--- src/rtl/mips_ctrl_pkg.sv ---
// Shared encodings for the multicycle MIPS control path and datapath muxes.
// MULTICYCLE_JAL_EN adds the JAL_EX state.
package mips_ctrl_pkg;

   typedef enum logic [3:0] {
      S_FETCH    = 4'd0,
      S_DECODE   = 4'd1,
      S_MEMADR   = 4'd2,
      S_MEMRD    = 4'd3,
      S_MEMWB    = 4'd4,
      S_MEMWR    = 4'd5,
      S_RTYPE_EX = 4'd6,
      S_RTYPE_WB = 4'd7,
      S_BEQ_EX   = 4'd8,
      S_J_EX     = 4'd9,
      S_ADDI_EX  = 4'd10,
`ifdef MULTICYCLE_JAL_EN
      S_ADDI_WB  = 4'd11,
      S_JAL_EX   = 4'd12
`else
      S_ADDI_WB  = 4'd11
`endif
   } state_e;

   localparam logic [5:0] OP_RTYPE = 6'h00;
   localparam logic [5:0] OP_J     = 6'h02;
   localparam logic [5:0] OP_JAL   = 6'h03;
   localparam logic [5:0] OP_BEQ   = 6'h04;
   localparam logic [5:0] OP_ADDI  = 6'h08;
   localparam logic [5:0] OP_LW    = 6'h23;
   localparam logic [5:0] OP_SW    = 6'h2B;

   localparam logic [1:0] SRCB_B    = 2'b00;
   localparam logic [1:0] SRCB_4    = 2'b01;
   localparam logic [1:0] SRCB_IMM  = 2'b10;
   localparam logic [1:0] SRCB_IMM2 = 2'b11;

   localparam logic [1:0] PCS_ALU    = 2'b00;
   localparam logic [1:0] PCS_ALUOUT = 2'b01;
   localparam logic [1:0] PCS_JUMP   = 2'b10;

   localparam logic [1:0] RD_RT = 2'b00;
   localparam logic [1:0] RD_RD = 2'b01;
   localparam logic [1:0] RD_RA = 2'b10;

   localparam logic [1:0] MTR_ALUOUT = 2'b00;
   localparam logic [1:0] MTR_MDR    = 2'b01;
   localparam logic [1:0] MTR_PC     = 2'b10;

   localparam logic [1:0] ALU_ADD   = 2'b00;
   localparam logic [1:0] ALU_SUB   = 2'b01;
   localparam logic [1:0] ALU_FUNCT = 2'b10;

   typedef struct packed {
      logic       pc_write;
      logic       iord;
      logic       mem_read;
      logic       mem_write;
      logic       ir_write;
      logic       reg_write;
      logic       alu_src_a;
      logic [1:0] alu_src_b;
      logic [1:0] pc_source;
      logic [1:0] reg_dst;
      logic [1:0] mem_to_reg;
      logic [1:0] alu_op;
   } ctrl_t;

endpackage

--- src/rtl/ctrl_output_decode.sv ---
// State-to-control-word decode for multicycle_ctrl.
// MULTICYCLE_JAL_EN adds the JAL_EX control word.
module ctrl_output_decode
   import mips_ctrl_pkg::*;
(
   input  state_e state_i,
   input  logic   zero_i,
   input  logic   mem_ready_i,
   output ctrl_t  ctrl_o
);

   always_comb begin
      ctrl_o = '0;
      unique case (state_i)
         S_FETCH: begin
            ctrl_o.mem_read  = 1'b1;
            ctrl_o.alu_src_b = SRCB_4;
            ctrl_o.ir_write  = mem_ready_i;
            ctrl_o.pc_write  = mem_ready_i;
         end
         S_DECODE: ctrl_o.alu_src_b = SRCB_IMM2;
         S_MEMADR: begin
            ctrl_o.alu_src_a = 1'b1;
            ctrl_o.alu_src_b = SRCB_IMM;
         end
         S_MEMRD: begin
            ctrl_o.iord     = 1'b1;
            ctrl_o.mem_read = 1'b1;
         end
         S_MEMWB: begin
            ctrl_o.reg_write  = 1'b1;
            ctrl_o.mem_to_reg = MTR_MDR;
         end
         S_MEMWR: begin
            ctrl_o.iord      = 1'b1;
            ctrl_o.mem_write = 1'b1;
         end
         S_RTYPE_EX: begin
            ctrl_o.alu_src_a = 1'b1;
            ctrl_o.alu_op    = ALU_FUNCT;
         end
         S_RTYPE_WB: begin
            ctrl_o.reg_write = 1'b1;
            ctrl_o.reg_dst   = RD_RD;
         end
         // Branch commit follows Zero in the same cycle.
         S_BEQ_EX: begin
            ctrl_o.alu_src_a = 1'b1;
            ctrl_o.alu_op    = ALU_SUB;
            ctrl_o.pc_source = PCS_ALUOUT;
            ctrl_o.pc_write  = zero_i;
         end
         S_J_EX: begin
            ctrl_o.pc_source = PCS_JUMP;
            ctrl_o.pc_write  = 1'b1;
         end
         S_ADDI_EX: begin
            ctrl_o.alu_src_a = 1'b1;
            ctrl_o.alu_src_b = SRCB_IMM;
         end
         S_ADDI_WB: ctrl_o.reg_write = 1'b1;
`ifdef MULTICYCLE_JAL_EN
         S_JAL_EX: begin
            ctrl_o.reg_write  = 1'b1;
            ctrl_o.reg_dst    = RD_RA;
            ctrl_o.mem_to_reg = MTR_PC;
            ctrl_o.pc_source  = PCS_JUMP;
            ctrl_o.pc_write   = 1'b1;
         end
`endif
         default: ctrl_o = '0;
      endcase
   end

endmodule

--- src/rtl/multicycle_ctrl.sv ---
// Main control FSM for the multicycle MIPS datapath with memory stall timeout.
// MULTICYCLE_JAL_EN enables the jal instruction.
module multicycle_ctrl
   import mips_ctrl_pkg::*;
#(
   parameter int MEM_WAIT_MAX = 15
) (
   input  logic       CLK,
   input  logic       Reset,
   input  logic [5:0] Opcode,
   input  logic       Zero,
   input  logic       MemReady,
   output logic       PCWrite,
   output logic       IorD,
   output logic       MemRead,
   output logic       MemWrite,
   output logic       IRWrite,
   output logic       RegWrite,
   output logic       ALUSrcA,
   output logic [1:0] ALUSrcB,
   output logic [1:0] PCSource,
   output logic [1:0] RegDst,
   output logic [1:0] MemtoReg,
   output logic [1:0] ALUOp,
   output logic [3:0] State,
   output logic       IllegalOp,
   output logic       MemTimeout
);

   localparam int CW = $clog2(MEM_WAIT_MAX + 1);

   state_e        state_q, state_d;
   logic [CW-1:0] cnt_q, cnt_d;
   logic          stall, timeout, illegal;
   ctrl_t         ctrl, ctrl_g;

   always_ff @(posedge CLK) begin
      if (Reset) begin
         state_q <= S_FETCH;
         cnt_q   <= '0;
      end else begin
         state_q <= state_d;
         cnt_q   <= cnt_d;
      end
   end

   always_comb begin
      stall   = (state_q inside {S_FETCH, S_MEMRD, S_MEMWR}) && !MemReady;
      timeout = stall && (cnt_q == CW'(MEM_WAIT_MAX));
      illegal = 1'b0;
      state_d = state_q;
      unique case (state_q)
         S_FETCH: if (MemReady) state_d = S_DECODE;
         S_DECODE: begin
            unique case (Opcode)
               OP_LW, OP_SW: state_d = S_MEMADR;
               OP_RTYPE:     state_d = S_RTYPE_EX;
               OP_BEQ:       state_d = S_BEQ_EX;
               OP_J:         state_d = S_J_EX;
               OP_ADDI:      state_d = S_ADDI_EX;
`ifdef MULTICYCLE_JAL_EN
               OP_JAL:       state_d = S_JAL_EX;
`endif
               default: begin
                  illegal = 1'b1;
                  state_d = S_FETCH;
               end
            endcase
         end
         S_MEMADR:   state_d = (Opcode == OP_SW) ? S_MEMWR : S_MEMRD;
         S_MEMRD:    if (MemReady) state_d = S_MEMWB;
         S_MEMWR:    if (MemReady) state_d = S_FETCH;
         S_RTYPE_EX: state_d = S_RTYPE_WB;
         S_ADDI_EX:  state_d = S_ADDI_WB;
         default:    state_d = S_FETCH;
      endcase
      if (timeout) state_d = S_FETCH;
      // A timeout re-enters FETCH, which also counts as a state entry.
      cnt_d = cnt_q;
      if (timeout || state_d != state_q) cnt_d = '0;
      else if (stall) cnt_d = cnt_q + CW'(1);
   end

   ctrl_output_decode u_dec (
      .state_i     (state_q),
      .zero_i      (Zero),
      .mem_ready_i (MemReady),
      .ctrl_o      (ctrl)
   );

   always_comb begin
      ctrl_g = Reset ? '0 : ctrl;
   end

   assign PCWrite    = ctrl_g.pc_write;
   assign IorD       = ctrl_g.iord;
   assign MemRead    = ctrl_g.mem_read;
   assign MemWrite   = ctrl_g.mem_write;
   assign IRWrite    = ctrl_g.ir_write;
   assign RegWrite   = ctrl_g.reg_write;
   assign ALUSrcA    = ctrl_g.alu_src_a;
   assign ALUSrcB    = ctrl_g.alu_src_b;
   assign PCSource   = ctrl_g.pc_source;
   assign RegDst     = ctrl_g.reg_dst;
   assign MemtoReg   = ctrl_g.mem_to_reg;
   assign ALUOp      = ctrl_g.alu_op;
   assign State      = Reset ? 4'd0 : state_q;
   assign IllegalOp  = illegal && !Reset;
   assign MemTimeout = timeout && !Reset;

endmodule

--- config.mk ---
export PLATFORM = asap7
export DESIGN_NAME = multicycle_ctrl
export DESIGN_NICKNAME = d
export VERILOG_FILES = /design/src/rtl/mips_ctrl_pkg.sv /design/src/rtl/ctrl_output_decode.sv /design/src/rtl/multicycle_ctrl.sv
export SDC_FILE = /design/constraint.sdc
export NUM_CORES = 1
export LEC_CHECK = 0
export BUFFER_PORTS_ARGS = -buffer_cell BUFx2_ASAP7_75t_R
export CORE_AREA = 2 2 9.3 7.4
export CORNER = BC
export CTS_CLUSTER_SIZE = 8
export DETAILED_ROUTE_END_ITERATION = 12
export DIE_AREA = 0 0 11.3 9.4
export HOLD_SLACK_MARGIN = 5.0
export MAX_ROUTING_LAYER = M5
export PLACE_DENSITY = 0.71
export SLEW_MARGIN = 20
export SYNTH_ARGS = -nofsm -noshare
export SYNTH_HDL_FRONTEND = slang
export SYNTH_SLANG_ARGS = --single-unit
--- constraint.sdc ---
# times in ps, capacitances in fF
create_clock -name CLK -period 180 [get_ports CLK]
set_input_delay 36 -clock CLK [delete_from_list [all_inputs] [get_ports CLK]]
set_output_delay 36 -clock CLK [all_outputs]
set_load 2 [all_outputs]
# After elaboration in Yosys (flattened, before gate mapping)
# Cells that the tools add are included.
[op_classes]
add_sub_neg = 1
n_mul = 0
n_div = 0
n_lt_le_gt_ge = 0
eq_ne = 18
shifts = 0
mux = 23
n_bitwise = 0
n_reduce_logical = 18
[op_table]
columns = ["operator", "n"]
rows = [
  ["$pmux 4 s7", 1],
  ["$eq 4x4->1 const B", 5],
  ["$mux 4", 5],
  ["$pmux 4 s5", 1],
  ["$mux 17", 1],
  ["$eq 4x3->1 const B", 4],
  ["$eq 6x6->1 const B", 2],
  ["$mux 1", 10],
  ["$reduce_or 2->1", 5],
  ["$eq 4x2->1 const B", 2],
  ["$pmux 2 s2", 2],
  ["$eq 6x2->1 const B", 1],
  ["$eq 6x3->1 const B", 1],
  ["$eq 6x4->1 const B", 1],
  ["$logic_not 6->1", 1],
  ["$pmux 2 s3", 1],
  ["$reduce_or 6->1", 1],
  ["$add 4x1->4 const B", 1],
  ["$eq 4x1->1 const B", 1],
  ["$logic_and 1x1->1", 4],
  ["$logic_not 4->1", 1],
  ["$ne 4x4->1", 1],
  ["$reduce_or 4->1", 1],
  ["$mux 3", 1],
  ["other kinds (5)", 6],
]
[totals]
reg_bits = 8
latchBits = 0
ramBits = 0
mem_bits_ro = 0
input_bits = 10
out_inout_bits = 23
memories = 0

# Logic depth before layout (Yosys ltp)
# Gate-level depths: netlist of run 1.
[logic_depth]
depth_word = 8
mapped_depth = 7

# Cells and area by module
# Synthesis of run 1 repeated with hierarchy kept, for this count alone.
[unflattened]
hier_cells = 162
hier_area_um2 = 17.394
[by_module_without_submodules]
columns = ["module", "n_inst", "cells_per_inst", "area_each_um2", "seq_area_each_um2"]
rows = [
  ["multicycle_ctrl", 1, 123, 13.807, 2.333],
  ["ctrl_output_decode", 1, 39, 3.587, 0.000],
]

# Worst setup path before layout of run 1
# OpenSTA, ideal clock, no wires.
[synth_timing]
path_type = "reg2reg"
startpoint = "register state_q[0]"
endpoint = "register cnt_q[2]"
setup_ps = 15.4
t_arrival_ps = 171.8
required_ps = 164.6
slack_ps = -7.1
stages_incl_launch_ff = 7
path_buffers = 1
period_less_slack_ps = 187.1
cell_sequence = "DFFHQNx1 BUFx6f XNOR2x1 AND5x2 OAI21x1 XOR2x2 AND4x2"
[synth_via]
elab_chain_len = 8
elab_cells_between_ends = 18
[synth_lines]
columns = ["element", "line_no", "text"]
rows = [
  ["from (decl)", "multicycle_ctrl.sv:32", "state_e state_q, state_d;"],
  ["from (signal assigned)", "multicycle_ctrl.sv:42", "state_q <= state_d;"],
  ["$eq 4x2->1 (tied with other cells)", "multicycle_ctrl.sv:48, multicycle_ctrl.sv:52", ""],
  ["$reduce_bool 3->1", "multicycle_ctrl.sv:48", "stall = (state_q inside {S_FETCH, S_MEMRD, S_MEMWR}) && !MemReady;"],
  ["$logic_and 1x1->1", "multicycle_ctrl.sv:48", ""],
  ["$logic_and 1x1->1", "multicycle_ctrl.sv:49", "timeout = stall && (cnt_q == CW'(MEM_WAIT_MAX));"],
  ["$mux 4", "multicycle_ctrl.sv:77", "if (timeout) state_d = S_FETCH;"],
  ["$ne 4x4->1", "multicycle_ctrl.sv:80", "if (timeout || state_d != state_q) cnt_d = '0;"],
  ["$logic_or 1x1->1", "multicycle_ctrl.sv:80", ""],
  ["$reduce_or 2->1 (no line)", "--", ""],
  ["to (signal assigned)", "multicycle_ctrl.sv:43", "cnt_q <= cnt_d;"],
  ["to (decl)", "multicycle_ctrl.sv:33", "logic [CW-1:0] cnt_q, cnt_d;"],
]
# Several ways; a longest one is shown, not always the timed one.
# A chain may end at the register's enable or synchronous reset.

# Worst setup path after layout of run 1
[layout_timing]
startpoint = "register state_q[1]"
endpoint = "output port RegWrite"
[layout_via]
elab_chain_len = 4
elab_cells_between_ends = 6
[layout_lines]
columns = ["element", "line_no", "text"]
rows = [
  ["$eq 4x3->1 / $eq 4x4->1 (equally long branches)", "ctrl_output_decode.sv:14", "unique case (state_i)"],
  ["$reduce_or 3->1 (no line) (*)", "--", ""],
  ["$mux 1 (*)", "ctrl_output_decode.sv:14", ""],
  ["$mux 17 (*)", "multicycle_ctrl.sv:92", "ctrl_g = Reset ? '0 : ctrl;"],
  ["to (decl)", "multicycle_ctrl.sv:18", "output logic RegWrite,"],
]
# Every way passes the cells marked *; elsewhere a longest branch is shown, timed or not.

==> metrics, run 1 <==
outcome=complete, but fails checks; violations in the final reports=negative setup slack; total power per unit cell area=8430 nW/µm²; critical setup path kind=register to output port; root buffer cell=BUFx2; htree depth=1; HP Start=cnt_q[3]; I/O Pins=33; Slew HR=roughly 90%; vias per inst=about 6.3; area share of and/or/nand/nor cells after synthesis=46.8%; share of cells above drive strength 1=62.0%; fmax=~4700 MHz; max-slew violations=0; dpl cells=221; CP max-delay cell=DFFHQNx1; Worst Setup End Kind=output port; # nets final=around 220; global-route wire length before repair=~730 µm; Worst Tran Pin Value=between 30 and 40 ps; Routed wire per std cell=1.91 µm; WL final=about 460 µm; fraction of the mapped netlist area in adder cells=0%; All-Layer GR Usage=6.82%; GP Congestion=around 0.56; Cells after Synth=~130; Final setup viols=22; crit-path max FO=3; crit-path max cell delay=~48 ps; worst-case clock buffer depth=2; via count=1520; Rows=19; Worst Setup SP=state_q[1]; r2r startpoint=state_q[1]; critical path required time=about 140 ps; clock-pin slew on the worst setup and hold paths=between 10 and 15 ps; flops & latches, synth=8; First-pass DRT Iterations=3; YS warnings=1; sequential area share after synthesis=approximately 16%; clock skew=1.33 ps; Ant. Diodes=0; R2R setup slack=-18 ps; Final Cycle Share=118%; area growth from synthesis to layout=65.1%; post-synthesis compound-gate area fraction=approximately 18%; largest family of logic cells by synthesized area=simple AND/OR/NAND/NOR gates; Worst EP arrival=around 180 ps; Critical Path Most Common Cell=BUFx3; grt ovf=0; worst hold path class=register to register; RSZ-0062 raised after global routing=yes; Finished Core Util=between 60% and 70%; core area=37.1 µm²; First DRT Iteration DRCs=39; hpwl dp=roughly 320 µm; Die Y=~9.4 µm; pin count of the biggest net entering global routing=11; number of hold violations in the final report=0; ANT nets after route=0; die width=approximately 11 µm; worst-path cell chain=XNOR2x1 > BUFx3 > BUFx6f > AND3x1 > OA21x2 > BUFx3; Final Non-Filler Cells=around 240; Tmin final=212 ps; Clk Latency, worst-skew pair=roughly 28 ps; most frequent cells in the layout=BUFx3 (45), BUFx6f (22), BUFx2 (16), AND3x1 (12), AND2x2 (9); initial core utilization=38.9%; Worst VDD drop=roughly 2.0 mV; Worst Path Buf+Inv=3; clk sinks=8; maxcap violations=0; TritonCTS clock tree=built; Leakage=21.6 nW; XOR/XNOR Fraction of Synth Area=5.66%; CP delay by family, top=flip-flops; number of global-route vias before repair=roughly 1.5k; setup ws final=-31.6 ps; die area=106 µm²; Startpoint Class=register; DRC viols=0; Mapped Area=between 10 and 15 µm²; most common cell after layout, fill and taps aside=BUFx3; CTS Buf Count=3; Avg Cell Area, Syn=0.110 µm²; post-synth cell types=31; Buffers on Ports=30
-- cells by family (layout without fill, tap and decap cells) --
family,Yosys count,after routing
and+or+nand+nor,69,69
DFF,8,8
xor gates and xnor gates,5,5
buffers and inverters,26,99
AOI/OAI and AO/OA,22,22
other,1,2
-- Yosys cell counts, drive strengths merged --
cell | number | area share (%)
AOI21 | 2 | 1.6
NAND2 | 5 | 3.0
OR2 | 2 | 1.2
OA31 | 2 | 3.0
AO21 | 5 | 3.0
XNOR2 | 3 | 3.4
AND4 | 12 | 8.9
OA21 | 5 | 3.5
BUF | 14 | 9.2
AND5 | 3 | 3.6
DFFHQN | 8 | 16
TIELO | 1 | 0.30
INV | 12 | 4.0
XOR2 | 2 | 2.2
NOR3 | 1 | 1.1
OR3 | 8 | 4.8
AND3 | 12 | 7.3
OR5 | 4 | 3.2
AO221 | 1 | 1.0
NOR2 | 9 | 5.5
AND2 | 11 | 6.7
OAI21 | 4 | 3.2
OR4 | 2 | 1.4
OA211 | 3 | 2.4
-- through the flow --
step | power [W] | hold WS [ps] | setup TNS [ps] | cell area, µm² | worst slack, ps
floorplan | 0.000118 | 48.3 | -21.4 | 14.5 | -5.36
global placement | 0.000143 | 49.3 | -62.3 | 19.9 | -12.3
detailed placement | 0.000144 | 50.6 | -76.6 | 19.9 | -14.8
CTS | 0.000197 | 50.9 | -402 | 23.5 | -30.0
global route | 0.000205 | 52.5 | -511 | 23.8 | -36.3
finish | 0.000201 | 51.0 | -415 | 23.8 | -31.6
-- timing repair --
item	4_1_cts	5_1_grt
resized for setup	39	12
cloned	1	0
pin swaps	19	19
setup buffers	18	0
hold buffers	0	0
setup endpoints to repair	22	25
-- final timing paths --
path,end,depth (start not counted)
worst max-delay path,RegWrite,6
worst min-delay path,cnt_q[3],2
worst max register to register,cnt_q[3],7
worst min register to register,cnt_q[3],2
-- where the power goes --
group          internal, W  leakage (nW)  switching (W)
registers        0.0000693          1.31     0.00000195
clock network    0.0000224         0.130      0.0000248
logic            0.0000465          20.1      0.0000360
-- flip-flops by register name, indices dropped and copies added, names as in the netlist --
register and flops:
state_q 4, cnt_q 4
-- per-layer routing --
layer	vias up	wire [µm]	GRT usage, %
M4	10	45	1.50
M7	-	0	-
M3	100	212	10.5
M1	609	-	-
M6	0	0	-
M5	0	15	1.46
M2	801	189	11.9
-- layout make-up --
class / count / area (µm²)
clock buffer: 3 / 0.219
inverter: 12 / 0.671
tie: 2 / 0.0875
sequential: 8 / 2.33
multi-input combinational: 96 / 10.6
timing repair buffer: 84 / 8.85
tap: 38 / 1.11
fill: 197 / 13.3
-- tightest hold or removal path: stages, from the launching register on --
cell and delay [ps]:
DFFHQNx1 41, OAI21x1 7, AND4x2 14
Note: power is estimated with default switching activity, not from simulation.
==> run 2: changes to the inputs <==
ABC_AREA = 1   (was unset)
CORE_AREA = 2 2 10.4 8.1   (was 2 2 9.3 7.4)
DIE_AREA = 0 0 12.4 10.1   (was 0 0 11.3 9.4)
PLACE_DENSITY = 0.69   (was 0.71)
SYNTH_HIERARCHICAL = 1   (was unset)
SYNTH_MINIMUM_KEEP_SIZE = 0   (was unset)
==> metrics, run 2 <==
outcome=complete, but fails checks; core area=49.4 µm²; largest family of logic cells by synthesized area=simple AND/OR/NAND/NOR gates; violations in the final reports=negative setup slack; Ant. Diodes=0; GP Congestion=0.603; I/O Pins=33; top post-synthesis cells by count=NOR2x1 (29), AND2x2 (22), NAND2x1 (22), INVx1 (20); sequential area share after synthesis=~12%; Clk Latency, worst-skew pair=about 29 ps; share of cells above drive strength 1=roughly 61%; root buffer cell=BUFx2; total power=approximately 0.00026 W; maxcap violations=0; worst hold path class=input pin to register; TritonCTS clock tree=built; die width=around 12 µm; Slew HR=about 90%; most common cell after layout, fill and taps aside=BUFx3; via count=1554; RSZ-0062 raised after global routing=yes; Routed wire per std cell=approximately 1.4 µm; ANT nets after route=0; Startpoint Class=register; CTS Buf Count=3; top-area cell type share of the netlist area=a little over an eighth; post-synthesis compound-gate area fraction=11.1%; initial core utilization=between 30% and 40%; Leakage=23.4 nW; flops & latches, synth=8; Die Y=between 10 and 15 µm; biggest regs=cnt_q x4, state_q x4; All-Layer GR Usage=under 10%; pin count of the biggest net entering global routing=19; Total Neg Setup Slack=-711 ps; worst-path cell chain=INVx4 > BUFx6f > NOR2x2 > AND2x4 > AO21x2 > AND2x2 > BUFx3; critical path required time=about 140 ps; grt ovf=0; Worst EP arrival=between 150 and 200 ps; Worst Tran Pin Value=38.8 ps; fraction of the mapped netlist area in adder cells=0%; area growth from synthesis to layout=51.2%; critical setup path kind=register to output port; Worst VDD drop=between 4 and 5 mV; htree depth=1; number of hold violations in the final report=0; Tmin final=between 200 and 250 ps; M3 Routed Length=roughly 190 µm; post-synth cell types=31; Cells after Synth=about 170; worst hold margin=between 15 and 20 ps; DRC viols=0; Routed M4 length=37 µm; setup ws final=-39.5 ps; total power per unit cell area=around 9200 nW/µm²; Worst Setup End Kind=output port; Async S/R FF share, synth=0%; Buffers on Ports=30; Top FF cell, synth=DFFHQNx1; XOR/XNOR Fraction of Synth Area=between 3 and 4%; fmax=4560 MHz; crit-path max cell delay=between 50 and 60 ps; most frequently used cell type in the post-synthesis netlist=NOR2x1; vias per inst=about 5.1; First DRT Iteration DRCs=10; worst-case clock buffer depth=2; hold buffers post-CTS=0; YS warnings=33; area share of and/or/nand/nor cells after synthesis=59.8%; top cell type by total area after synthesis=NOR2x1; Place WS=-22.9 ps; # nets final=~270; Rows=22; Mapped Area=roughly 19 µm²; global-route wire length before repair=between 700 and 800 µm; Final setup viols=24; First-pass DRT Iterations=2; WL final=between 400 and 500 µm; largest cells by area after synthesis=NOR2x1 (13%), DFFHQNx1 (12%), AND2x2 (10%); CP max-delay cell=DFFHQNx2; Final Cycle Share=122%; clock skew=2.02 ps; hpwl dp=330 µm; Worst Path Buf+Inv=3; max-slew violations=0; most frequent cells in the layout=BUFx3 (66), NOR2x1 (25), AND2x2 (22), BUFx2 (22), NAND2x1 (20); die area=around 130 µm²; clk sinks=8; clock-pin slew on the worst setup and hold paths=13 ps; CP delay by family, top=flip-flops; number of global-route vias before repair=around 1.6k; crit-path max FO=4; Avg Cell Area, Syn=~0.11 µm²; wl on M2=about 170 µm
==> run 2: cell count changes after synthesis, moves of 4 or more <==
cell / delta
AND3x1: -10
OA21x2: -4
OR5x1: -4
AND4x2: -4
OAI21x1: +4
NAND3x1: +10
NOR2x2: +10
NAND2x1: +17
INVx1: +10
AND4x1: -7
BUFx2: -4
AND2x2: +11
NOR2x1: +20
OR3x1: -7
==> run 2: cells by family (layout without fill, tap and decap cells) <==
kind of cell    count (synthesis)  after routing
buf+inv                        36            124
xor+xnor                        4              4
flops                           8              8
compound gates                 19             19
simple gates                  106            106
other cells                     1              2
==> run 2: through the flow <==
step | util (%) | std cells | instance area [µm²]
final | 57.7 | 307 | 28.5
after global routing | 57.7 | 307 | 28.5
after CTS | 57.1 | 304 | 28.2
after detailed placement | 51.2 | 281 | 25.3
after global placement | 51.2 | 281 | 25.3
after floorplan | - | 175 | 18.9
==> run 2: where the power goes <==
group / switching, W / leakage, nW / internal [W]
logic: 0.0000660 / 21.9 / 0.0000691
clock network: 0.0000255 / 0.174 / 0.0000293
registers: 0.00000194 / 1.40 / 0.0000705
==> run 2: path summary, 6_finish.rpt <==
path / from / slack (ps) / endpoint / cells past startpoint
setup reg to reg: state_q[0] / -35 / cnt_q[1] / 12
setup / recovery: state_q[3] / -40 / IorD / 7
hold / removal: Reset / 18 / state_q[3] / 2
hold reg to reg: cnt_q[3] / 47 / cnt_q[3] / 3
==> run 2: layer usage <==
metal  share of wire, %  track usage, %  vias up
M1                    -               -      699
M2                   40            8.98      783
M3                   46            8.35       59
M4                  8.8            1.74       13
M5                  4.8            1.57        0
M6                    0               -        0
M7                    0               -        -
==> run 2: timing repair <==
item / in CTS / in global routing
pin swaps: 17 / 8
gates cloned: 0 / 0
setup buffers: 19 / 3
setup endpoints to repair: 21 / 25
resized for setup: 33 / 0
==> run 2: final cells by class <==
class | instances | area, µm²
Fill cell | 272 | 20.9
Multi-Input combinational cell | 129 | 14.3
Timing Repair Buffer | 94 | 8.63
Sequential cell | 8 | 2.36
Inverter | 26 | 1.49
Tap cell | 44 | 1.28
Clock buffer | 4 | 0.292
Tie cell | 2 | 0.0875
==> run 2: worst reg2reg max path: cells and delay by family, from the launching register on <==
kind / cells / stage delay (ps)
xor+xnor: 1 / 29
buf+inv: 4 / 59
flops: 1 / 39
simple gates: 4 / 45
compound gates: 3 / 34
==> run 3: changes to the inputs <==
CORE_AREA = 2 2 9.6 7.6   (was 2 2 10.4 8.1)
DIE_AREA = 0 0 11.6 9.6   (was 0 0 12.4 10.1)
PLACE_DENSITY = 0.68   (was 0.69)
SYNTH_HIERARCHICAL = unset   (was 1)
SYNTH_MINIMUM_KEEP_SIZE = unset   (was 0)
clock period = 230 ps   (was 180 ps; I/O delays follow)
==> metrics, run 3 <==
crit-path max cell delay=56 ps; flops & latches, synth=8; Worst EP arrival=between 150 and 200 ps; crit-path max FO=4; Routed wire per std cell=roughly 1.6 µm; Avg Cell Area, Syn=0.109 µm²; worst-path cell chain=NAND2x2 > NOR2x1 > NAND2x1 > INVx1 > AO221x1 > BUFx2; Worst Setup End Kind=output port; DRC viols=0; largest cells by area after synthesis=DFFHQNx1 (15%), NAND2x1 (13%), NOR2x1 (13%); vias per inst=5.65; top post-synthesis cells by count=NAND2x1 (23), NOR2x1 (23), INVx1 (15), OAI21x1 (9); fmax=around 4400 MHz; top-area cell type share of the netlist area=~15%; Async S/R FF share, synth=0%; Final Non-Filler Cells=~230; Startpoint Class=register; clock-pin slew on the worst setup and hold paths=around 13 ps; area growth from synthesis to layout=28.6%; die width=around 12 µm; post-synth cell types=28; WHS Path Cells=2; core area=40.5 µm²; Leakage=approximately 14 nW; worst hold path class=input pin to register; die area=approximately 110 µm²; Cell Area, Placed=around 19 µm²; Mapped Area=between 15 and 20 µm²; critical path required time=184 ps; Buffers on Ports=30; Design Area, Final=around 20 µm²; Final setup viols=0; YS warnings=1; Ant. Diodes=0; WL final=around 360 µm; I/O Pins=33; Clk Latency, worst-skew pair=~29 ps; clk sinks=8; global-route wire length before repair=598 µm; Final Cycle Share=a little over nine tenths; Tmin final=~230 ps; dpl cells=~210; biggest regs=cnt_q x4, state_q x4; Rows=20; max-slew violations=0; number of global-route vias before repair=about 1.3k; ANT nets after route=0; htree depth=1; CTS Buf Count=3; critical setup path kind=register to output port; Total Neg Setup Slack=0 ps; # nets final=199; via count=approximately 1.3k; Worst Tran Pin Value=about 45 ps; maxcap violations=0; Die Y=9.60 µm; total power per unit cell area=~7200 nW/µm²; pin count of the biggest net entering global routing=12; most common cell after layout, fill and taps aside=BUFx2; worst-case clock buffer depth=2; top cell type by total area after synthesis=DFFHQNx1; initial core utilization=38.7%; clock skew=2.17 ps; sequential area share after synthesis=14.9%; R2R setup slack=approximately 34 ps; First-pass DRT Iterations=3; reg2reg path depth=9; grt ovf=0; TritonCTS clock tree=built; Cells after Synth=about 140; most frequent cells in the layout=BUFx2 (33), NOR2x1 (23), NAND2x1 (21), BUFx3 (16), INVx1 (15); number of hold violations in the final report=0; hpwl dp=~300 µm; Top FF cell, synth=DFFHQNx1; Slew HR=85.9%; outcome=finished clean; CP max-delay cell=DFFHQNx2; All-Layer GR Usage=5.37%; GP Congestion=0.614; Worst VDD drop=around 2.1 mV; share of cells above drive strength 1=44.4%; First DRT Iteration DRCs=18; root buffer cell=BUFx2
==> run 3: kinds of logic after synthesis <==
group                  Yosys count  synth area share, %
buffers and inverters           29                 12.8
other                            1                0.279
AND/OR/NAND/NOR                 78                 50.6
AO/OA/AOI/OAI                   26                 19.3
XOR/XNOR                         2                 2.05
flip-flops                       8                 14.9
==> run 3: worst paths after layout <==
check | start | to
max | state_q[0] | PCWrite
min reg2reg | cnt_q[3] | cnt_q[3]
min | Reset | state_q[3]
max reg2reg | state_q[0] | cnt_q[0]
==> run 3: per-stage QoR <==
| step | hold slack (ps) | setup WS (ps) | power [W] | util [%] |
|---|---|---|---|---|
| finish | 39.8 | 3.50 | 0.000145 | 49.7 |
| global route | 39.6 | -2.45 | 0.000150 | 49.7 |
| CTS | 39.4 | 3.56 | 0.000144 | 48.7 |
| detailed placement | 53.7 | 19.2 | 0.000107 | 46.2 |
| global placement | 53.0 | 23.2 | 0.000106 | 46.2 |
| floorplan | 51.4 | 46.6 | 0.0000962 | - |
==> run 3: final cells by class <==
cell class	instances	area (µm²)
tie cells	2	0.0875
fillers	208	20.4
flip-flops and latches	8	2.39
repair buffers	47	3.73
well taps	40	1.17
inverters	21	1.14
multi-input cells	106	11.4
clock buffers	3	0.219
==> run 3: where the power goes <==
| group | leakage (nW) | internal (W) | switching [W] |
|---|---|---|---|
| sequential | 1.49 | 0.0000545 | 0.00000250 |
| combinational | 12.4 | 0.0000200 | 0.0000315 |
| clock | 0.130 | 0.0000175 | 0.0000187 |
| total | 14.0 | 0.0000921 | 0.0000527 |
==> run 3: timing repair <==
item | 4_1_cts | 5_1_grt
hold buffers | 0 | 0
resized for setup | 5 | 2
setup buffers | 7 | 4
cloned | 0 | 0
pin swaps | 3 | 4
endpoints found under the setup margin | 4 | 2
==> run 3: critical path: cells and delay by family, from the launching register on <==
family	cells	cell delay, ps
DFF	1	56
and+or+nand+nor	3	50
buffers and inverters	2	23
AOI/OAI and AO/OA	1	21
==> run 3: per-layer routing <==
layer | wire, µm | track usage [%] | vias to the layer above | share of wire (%)
M1 | - | - | 534 | -
M2 | 136 | 9.08 | 655 | 38
M3 | 162 | 7.64 | 71 | 45
M4 | 32 | 1.35 | 23 | 9.0
M5 | 24 | 2.10 | 0 | 6.7
M6 | 0 | - | 0 | 0
M7 | 0 | - | - | 0
